File: src/rtl/sin_core_arbiter.sv
// Round-robin front end that shares one pipelined sine core among NREQ requesters and routes tagged results back.
// Define SIN_ARB_FIXED_PRIO_EN for fixed lowest-index-wins priority instead of round-robin.
module sin_core_arbiter #(
  parameter int NREQ    = 4,
  parameter int LATENCY = 36,
  parameter int IDW     = 3
) (
  input  logic                 i_clock,
  input  logic                 i_reset,
  input  logic [NREQ-1:0]      i_req,
  input  logic [32*NREQ-1:0]   i_data_in,
  output logic [NREQ-1:0]      o_grant,
  output logic [NREQ-1:0]      o_done,
  output logic [31:0]          o_result,
  output logic                 o_busy,
  output logic                 o_core_clk_en,
  output logic [31:0]          o_core_data,
  input  logic [31:0]          i_core_result
);

  logic [NREQ-1:0]  r_grant;
  logic [NREQ-1:0]  r_done;
  logic [31:0]      r_result;
  logic [31:0]      r_core_data;
  // Stage 0 holds the tag of the operand currently on core_data; stage LATENCY lines up with core_result.
  logic [LATENCY:0] r_tag_v;
  logic [IDW-1:0]   r_tag_id [0:LATENCY];

  logic [NREQ-1:0]  w_elig;
  logic             w_win;
  logic [IDW-1:0]   w_win_id;
  logic [31:0]      w_data;
  logic             w_en;
  logic             w_ret;
  logic [NREQ-1:0]  w_grant_1h;
  logic [NREQ-1:0]  w_done_1h;

  // A requester granted this cycle is excluded so its req can settle before the next operand.
  assign w_elig = i_req & ~r_grant;

`ifdef SIN_ARB_FIXED_PRIO_EN
  always_comb begin
    w_win    = 1'b0;
    w_win_id = '0;
    for (int k = NREQ - 1; k >= 0; k--) begin
      if (w_elig[k]) begin
        w_win    = 1'b1;
        w_win_id = IDW'(k);
      end
    end
  end
`else
  logic [IDW-1:0]    r_ptr;
  logic [2*NREQ-1:0] w_dbl;
  logic [NREQ-1:0]   w_rot;
  logic [IDW:0]      w_sum;

  assign w_dbl = {w_elig, w_elig} >> r_ptr;
  assign w_rot = w_dbl[NREQ-1:0];

  // w_rot[k] is requester (r_ptr + k) mod NREQ; the lowest set k is the round-robin winner.
  always_comb begin
    w_win    = 1'b0;
    w_win_id = '0;
    w_sum    = '0;
    for (int k = 0; k < NREQ; k++) begin
      if (!w_win && w_rot[k]) begin
        w_win = 1'b1;
        w_sum = {1'b0, r_ptr} + (IDW+1)'(k);
        if (w_sum >= (IDW+1)'(NREQ)) begin
          w_sum = w_sum - (IDW+1)'(NREQ);
        end
        w_win_id = w_sum[IDW-1:0];
      end
    end
  end

  always_ff @(posedge i_clock) begin
    if (i_reset) begin
      r_ptr <= '0;
    end else if (w_win) begin
      r_ptr <= (w_win_id == IDW'(NREQ - 1)) ? '0 : w_win_id + 1'b1;
    end
  end
`endif

  always_comb begin
    w_data = '0;
    for (int k = 0; k < NREQ; k++) begin
      if (w_win_id == IDW'(k)) begin
        w_data = i_data_in[32*k +: 32];
      end
    end
  end

  assign w_grant_1h = NREQ'(1) << w_win_id;
  assign w_done_1h  = NREQ'(1) << r_tag_id[LATENCY];

  // The core only advances while something is in flight, so the tag pipe shifts on the same enables.
  assign w_en  = (|r_grant) | (|r_tag_v);
  assign w_ret = w_en & r_tag_v[LATENCY];

  always_ff @(posedge i_clock) begin
    if (w_en) begin
      for (int k = LATENCY; k >= 1; k--) begin
        r_tag_id[k] <= r_tag_id[k-1];
      end
    end
    r_tag_id[0] <= w_win_id;

    if (i_reset) begin
      r_grant     <= '0;
      r_done      <= '0;
      r_result    <= '0;
      r_core_data <= '0;
      r_tag_v     <= '0;
    end else begin
      r_grant <= w_win ? w_grant_1h : '0;
      if (w_win) begin
        r_core_data <= w_data;
      end
      if (w_en) begin
        r_tag_v <= {r_tag_v[LATENCY-1:0], w_win};
      end else begin
        r_tag_v[0] <= w_win;
      end
      r_done <= w_ret ? w_done_1h : '0;
      if (w_ret) begin
        r_result <= i_core_result;
      end
    end
  end

  assign o_grant       = r_grant;
  assign o_done        = r_done;
  assign o_result      = r_result;
  assign o_busy        = |r_tag_v;
  assign o_core_clk_en = w_en;
  assign o_core_data   = r_core_data;

endmodule

File: config.mk
export PLATFORM = asap7
export DESIGN_NAME = sin_core_arbiter
export DESIGN_NICKNAME = d
export VERILOG_FILES = /design/src/rtl/sin_core_arbiter.sv
export SDC_FILE = /design/constraint.sdc
export NUM_CORES = 1
export LEC_CHECK = 0
export CELL_PAD_IN_SITES_DETAIL_PLACEMENT = 0
export CELL_PAD_IN_SITES_GLOBAL_PLACEMENT = 1
export CORE_MARGIN = 1.2
export CORE_UTILIZATION = 33
export CORNER = BC
export DETAILED_ROUTE_END_ITERATION = 10
export DONT_BUFFER_PORTS = 1
export PLACE_DENSITY = 0.58
export RECOVER_POWER = 50
export SLEW_MARGIN = 20
export SYNTH_ARGS = -nofsm -noshare
export SYNTH_HDL_FRONTEND = slang
export SYNTH_SLANG_ARGS = --single-unit
File: constraint.sdc
# times in ps, capacitances in fF
create_clock -name i_clock -period 360 [get_ports i_clock]
set_input_delay 0 -clock i_clock [delete_from_list [all_inputs] [get_ports i_clock]]
set_output_delay 0 -clock i_clock [all_outputs]
set_load 1 [all_outputs]
==> results of run 1 <==
[layer usage]
layer | wire length (µm) | vias up | GRT usage, % | share of wire [%]
M3 | 1579 | 558 | 13.91 | 49
M5 | 193 | 0 | 2.966 | 6.0
M6 | 0 | 0 | 0 | 0
M1 | - | 3946 | - | -
M2 | 1185 | 5377 | 15.66 | 37
M7 | 0 | - | 0 | 0
M4 | 285 | 200 | 3.623 | 8.8
[state kept, by name, indices dropped and copies added, names as in the netlist]
| signal | cells |
|---|---|
| o_result | 32 |
| o_grant | 4 |
| o_core_data | 32 |
| o_done | 4 |
| r_tag_id | 74 |
| r_ptr | 2 |
| r_tag_v | 37 |
[power breakdown]
group          switching [W]  leakage, nW  internal, W
clock               0.000315         4.61     0.000334
sequential          0.000134         28.4      0.00108
combinational       0.000345         64.5     0.000369
[worst register-to-register path, delay by kind of cell, from the launching register on]
kind            cells  stage delay (ps)
compound gates      2              106
buf+inv             5               82
flops               1               48
simple gates        2               89
[logic make-up after synthesis]
| group | synth area share, % |
|---|---|
| AOI/OAI and AO/OA | 28.91 |
| and+or+nand+nor | 20.42 |
| DFF | 41.91 |
| buffers and inverters | 8.552 |
| adders and majority gates | 0.2039 |
[stage by stage]
step / setup slack, ps / std cells / util [%] / power, W
after detailed placement: 98.50 / 956 / 33.35 / 0.001789
after CTS: 54.94 / 1187 / 38.66 / 0.002508
final: 25.43 / 1425 / 43.14 / 0.002580
after global placement: 99.00 / 956 / 33.35 / 0.001789
after floorplan: 147.0 / 878 / - / 0.001767
after global routing: 24.98 / 1425 / 43.14 / 0.002658
[worst paths after layout]
path,startpoint,end,slack [ps],cells after the start
setup / recovery,o_grant[1]$_SDFF_PP0_,o_core_data[10]$_SDFFE_PP0P_,25,9
setup reg to reg,o_grant[1]$_SDFF_PP0_,o_core_data[10]$_SDFFE_PP0P_,25,9
hold reg to reg,r_tag_id[0][37]$_DFFE_PP_,r_tag_id[0][40]$_DFFE_PP_,31,1
hold / removal,i_core_result[15],o_result[15]$_SDFFE_PP0P_,3,6
[placed cells by master, fill, tap and decap left out, types with 2 or more instances in the layout]
cell,count
INVx1,79
NOR2x2,30
OR4x1,2
MAJx2,2
BUFx12,2
AOI21x1,105
AO31x2,2
OR3x1,4
DFFHQNx1,184
BUFx2,442
OA31x2,58
NOR2x1,8
AO221x1,9
OR2x2,2
AO22x1,2
AND3x1,32
CKINVDCx5p33,2
BUFx4f,2
AO21x1,29
AOI211x1,3
BUFx3,6
INVx6,2
BUFx10,16
NAND2x1,39
BUFx6f,6
INVx3,5
OA21x2,28
AND2x2,28
AND5x1,29
OA211x2,32
AND4x1,79
[cell usage after synthesis, drive strengths merged, types with 3 or more instances]
cell,n
AND4,79
AND2,28
OA21,28
AO221,9
OA31,58
AND5,29
BUF,82
AO21,29
AOI21,105
OR3,5
NAND2,39
AOI211,3
INV,81
DFFHQN,185
AND3,32
OA211,32
OR4,3
NOR2,38
[what timing repair did]
action | 4_1_cts | 5_1_grt
hold buffers | 200 | 238
hold endpoints to repair | 112 | 65
resized for setup | 0 | 0
[layout make-up]
cell class | count | area (µm²) | area share (%)
Tap cell | 144 | 4.199 | 2.547
Multi-Input combinational cell | 530 | 63.76 | 38.68
Sequential cell | 185 | 53.96 | 32.73
Clock buffer | 21 | 4.068 | 2.468
Timing Repair Buffer | 454 | 33.62 | 20.40
Inverter | 81 | 3.616 | 2.194
Clock inverter | 10 | 1.618 | 0.9818
==> flow_summary.toml, run 1 <==
[sta]
relSlewSlack_pct = 22.15
finalHoldViolations = 0
min_period_over_period_pct = 92.94
clock_skew_ps = 5.380
layout_min_cycle_time_ps = 334.6
setup_viol = 0
rsz0062_at_grt = "no"
fin_setup_tns_ps = 0
clock.fmax_mhz = 2989
timing.hold.ws_ps = 2.884
slew_violations = 0
worst_pin_slew_ps = 249.1

[die]
core_area_um2 = 382.1
initial_utilization_pct = 33.68
rows = 72
die_w_um = 22.15
fp.dieH_um = 22.15
die_area_um2 = 490.6
ios = 240

[outcome]
outcome = "complete, no violations"

[flow_run]
maxCapViolCount = 0

[synth]
ys_seq_elements = 185
synthFlopType = "DFFHQNx1"
synth.largest_area_cell = "DFFHQNx1"
synth_cell_types = 36
yosysSeqAreaShare_pct = 41.91
synth_top_area_share_pct = 41.91
ys_warn_count = 2
synth_cells = 878
yosys-top-cells-area = "DFFHQNx1 (42%), OA31x2 (9.9%), AOI21x1 (9.5%)"
syn_area_per_cell_um2 = 0.1466
synth_nets = 1044
async_flop_share_pct = 0
netlist_area_um2 = 128.7

[final_layout]
syn_to_final_growth_pct = 28.07
fin_area_um2 = 164.8
final_net_count = 1435
fill_cells = 1789
layout-drive-gt1-share_pct = 52.46
diodes = 0

[cts]
cts_root_buf = "BUFx4"
clk_pin_slew_ps = 15
clkLatencyLatePin_ps = 65
cts_made_buffers = 17
postCtsSetupRepairBufs = 0
cts_tree = "built"
clockBufferDepth = 2
clock_sinks = 185
htreeDepth = 4

[detailed_routing]
dr.pass1.iters = 4
antenna_left = 0
routed_wl_mm = 3.243
num_vias = 10080
wl_per_cell_um = 2.276
via_per_inst = 7.074
drc = 0
drtIter0Drc = 206

[worst_setup_path]
path_class = "reg -> reg"
cpMostUsedCell = "BUFx2"
cp_slowest_cell = "AND3x1"
cpLargestDelayFamily = "simple AND/OR/NAND/NOR gates"
start_kind = "flip-flop"
cp.required_ps = 416
worstPathCellList = "NAND2x1 > AND3x1 > BUFx6f > AO221x1 > BUFx2 > OA31x2 > BUFx2 > BUFx2 > BUFx2"
cp.arrival_ps = 390
cp-end-kind = "flip-flop"
critPathMaxFanout = 55
max_stage_delay_ps = 57
cp_num_buf_inv = 5

[global_routing]
grt.overflow.total = 0
grt_pass1_wl_mm = 4.578
gr-usage-all-layers_pct = 7.350
grt_max_degree = 74
grt_pass1_vias = 8635

[place]
place_area_um2 = 127.4
dp_hpwl_mm = 1.980
port_buffers = 0
place.gp.congestion = 0.5653

[power_and_ir_drop]
ir_worst_vdd_mv = 4.621
p_leak_nw = 97.55
powerDensity_nw_per_um2 = 15650

[worst_hold_path]
hold_path.class = "in -> reg"
Note: power is estimated with default switching activity, not from simulation.
==> inputs of run 2 (changes only) <==
- MAX_ROUTING_LAYER: default -> M5
==> flow_summary.toml, run 2 (same netlist as run 1, synthesis figures left out) <==
[cts]
cts_tree = "built"
htreeDepth = 4
clkLatencyLatePin_ps = 65
clockBufferDepth = 2
clock_sinks = 185
cts_root_buf = "BUFx4"
postCtsSetupRepairBufs = 0
cts_made_buffers = 17
clk_pin_slew_ps = 15

[power_and_ir_drop]
combPwrFrac_pct = 27.1
switching_power_w = 0.0008126
ir_worst_vdd_mv = 4.010
clockPowerShare_pct = 27.1
p_int_w = 0.001844
seqPwrFrac_pct = 45.8
p_leak_nw = 98.76
switching_share_pct = 30.58
powerDensity_nw_per_um2 = 15980

[worst_setup_path]
path_class = "reg -> reg"
start_kind = "flip-flop"
r2r_start = "r_ptr[1]$_SDFFE_PP0P_"
cp.required_ps = 415
cpMostUsedCell = "BUFx2"
cp_num_buf_inv = 6
worstPathCellList = "INVx1 > AO31x2 > OR3x1 > INVx4 > AND3x1 > BUFx2 > OA31x2 > BUFx2 > BUFx2 > BUFx2"
max_stage_delay_ps = 65
cp.arrival_ps = 391
cpLargestDelayFamily = "buffers and inverters"
cp_slowest_cell = "DFFHQNx1"
critPathMaxFanout = 27
startpoint = "r_ptr[1]$_SDFFE_PP0P_"
cp-end-kind = "flip-flop"

[global_routing]
grt_pass1_vias = 8654
grt_pass1_wl_mm = 4.579
grt.overflow.total = 0
gr-usage-all-layers_pct = 9.647
grt_max_degree = 73

[final_layout]
diodes = 0
syn_to_final_growth_pct = 29.15
final_net_count = 1441
fin_area_um2 = 166.2
mostFrequentLayoutCell = "BUFx2"
largest_reg_flops = 74
largest-register = "r_tag_id"
layout-drive-gt1-share_pct = 52.76
reg_top3 = "r_tag_id x74, r_tag_v x37"
stdcell_count = 1431
final_cell_mix = "BUFx2 (443), DFFHQNx1 (184), AOI21x1 (105)"

[sta]
relSlewSlack_pct = 21.76
clock.fmax_mhz = 2980
layout_min_cycle_time_ps = 335.6
postLayoutSetupSlackWorst_ps = 24.45
finalHoldViolations = 0
setup_viol = 0
worst_pin_slew_ps = 250.4
min_period_over_period_pct = 93.21
rsz0062_at_grt = "no"
clock_skew_ps = 5.502
slew_violations = 0
fin_setup_tns_ps = 0

[die]
die_area_um2 = 490.6
fp.dieH_um = 22.15
rows = 72
initial_utilization_pct = 33.68
ios = 240
core_area_um2 = 382.1
die_w_um = 22.15

[flow_run]
maxCapViolCount = 0

[place]
place_ws_ps = 96.60
dp_hpwl_mm = 1.974
place_area_um2 = 127.5
port_buffers = 0
place.gp.congestion = 0.6282
dpl.cell_count = 959

[detailed_routing]
antenna_left = 0
drtIter0Drc = 234
via_per_inst = 7.057
dr.pass1.iters = 6
drc = 0
num_vias = 10100
wl_per_cell_um = 2.284
routed_wl_mm = 3.269

[outcome]
outcome = "complete, no violations"

[worst_hold_path]
min_from = "i_data_in[34]"
hold_path.class = "in -> reg"
[run 2: worst paths after layout]
path / cells past startpoint / endpoint / slack, ps
max: 10 / o_core_data[25]$_SDFFE_PP0P_ / 24
min: 6 / o_core_data[2]$_SDFFE_PP0P_ / 3
max reg2reg: 10 / o_core_data[25]$_SDFFE_PP0P_ / 24
min reg2reg: 1 / r_tag_id[0][76]$_DFFE_PP_ / 32
[run 2: area by class of cell]
class / count / area (µm²)
clock buffer: 22 / 4.666
clock inverter: 9 / 1.925
fill: 1739 / 215.9
inverter: 81 / 3.616
multi-input combinational: 530 / 63.77
sequential: 185 / 53.96
tap: 144 / 4.199
timing repair buffer: 460 / 34.09
[run 2: what timing repair did]
action,CTS,global route
resized for setup,0,0
hold buffers,201,240
hold endpoints to repair,88,65
[run 2: tightest hold or removal path, delay by kind of cell]
family | cells | cell delay [ps]
buf+inv | 3 | 36
simple gates | 1 | 11
compound gates | 2 | 31
[run 2: power groups by stage]
stage	registers (W)	logic, W	clock network [W]
floorplan	0.00123	0.000538	0
global placement	0.00125	0.000543	0
detailed placement	0.00125	0.000544	0
CTS	0.00122	0.000630	0.000731
global route	0.00123	0.000752	0.000754
finish	0.00122	0.000719	0.000721
[run 2: per-stage QoR]
step	power, W	util [%]	hold slack, ps
floorplan	0.001767	-	10.71
global placement	0.001790	33.38	10.87
detailed placement	0.001789	33.38	10.93
CTS	0.002579	38.93	-40.01
global route	0.002733	43.50	-1.585
finish	0.002657	43.50	2.516
[run 2: layer usage]
metal  global-route usage (%)  routed length [µm]  vias up
M7                          -                   0        -
M6                          -                   0        0
M5                      3.354                 222        0
M4                      3.654                 294      211
M3                      13.83                1569      581
M2                      15.71                1183     5348
M1                          -                   -     3958
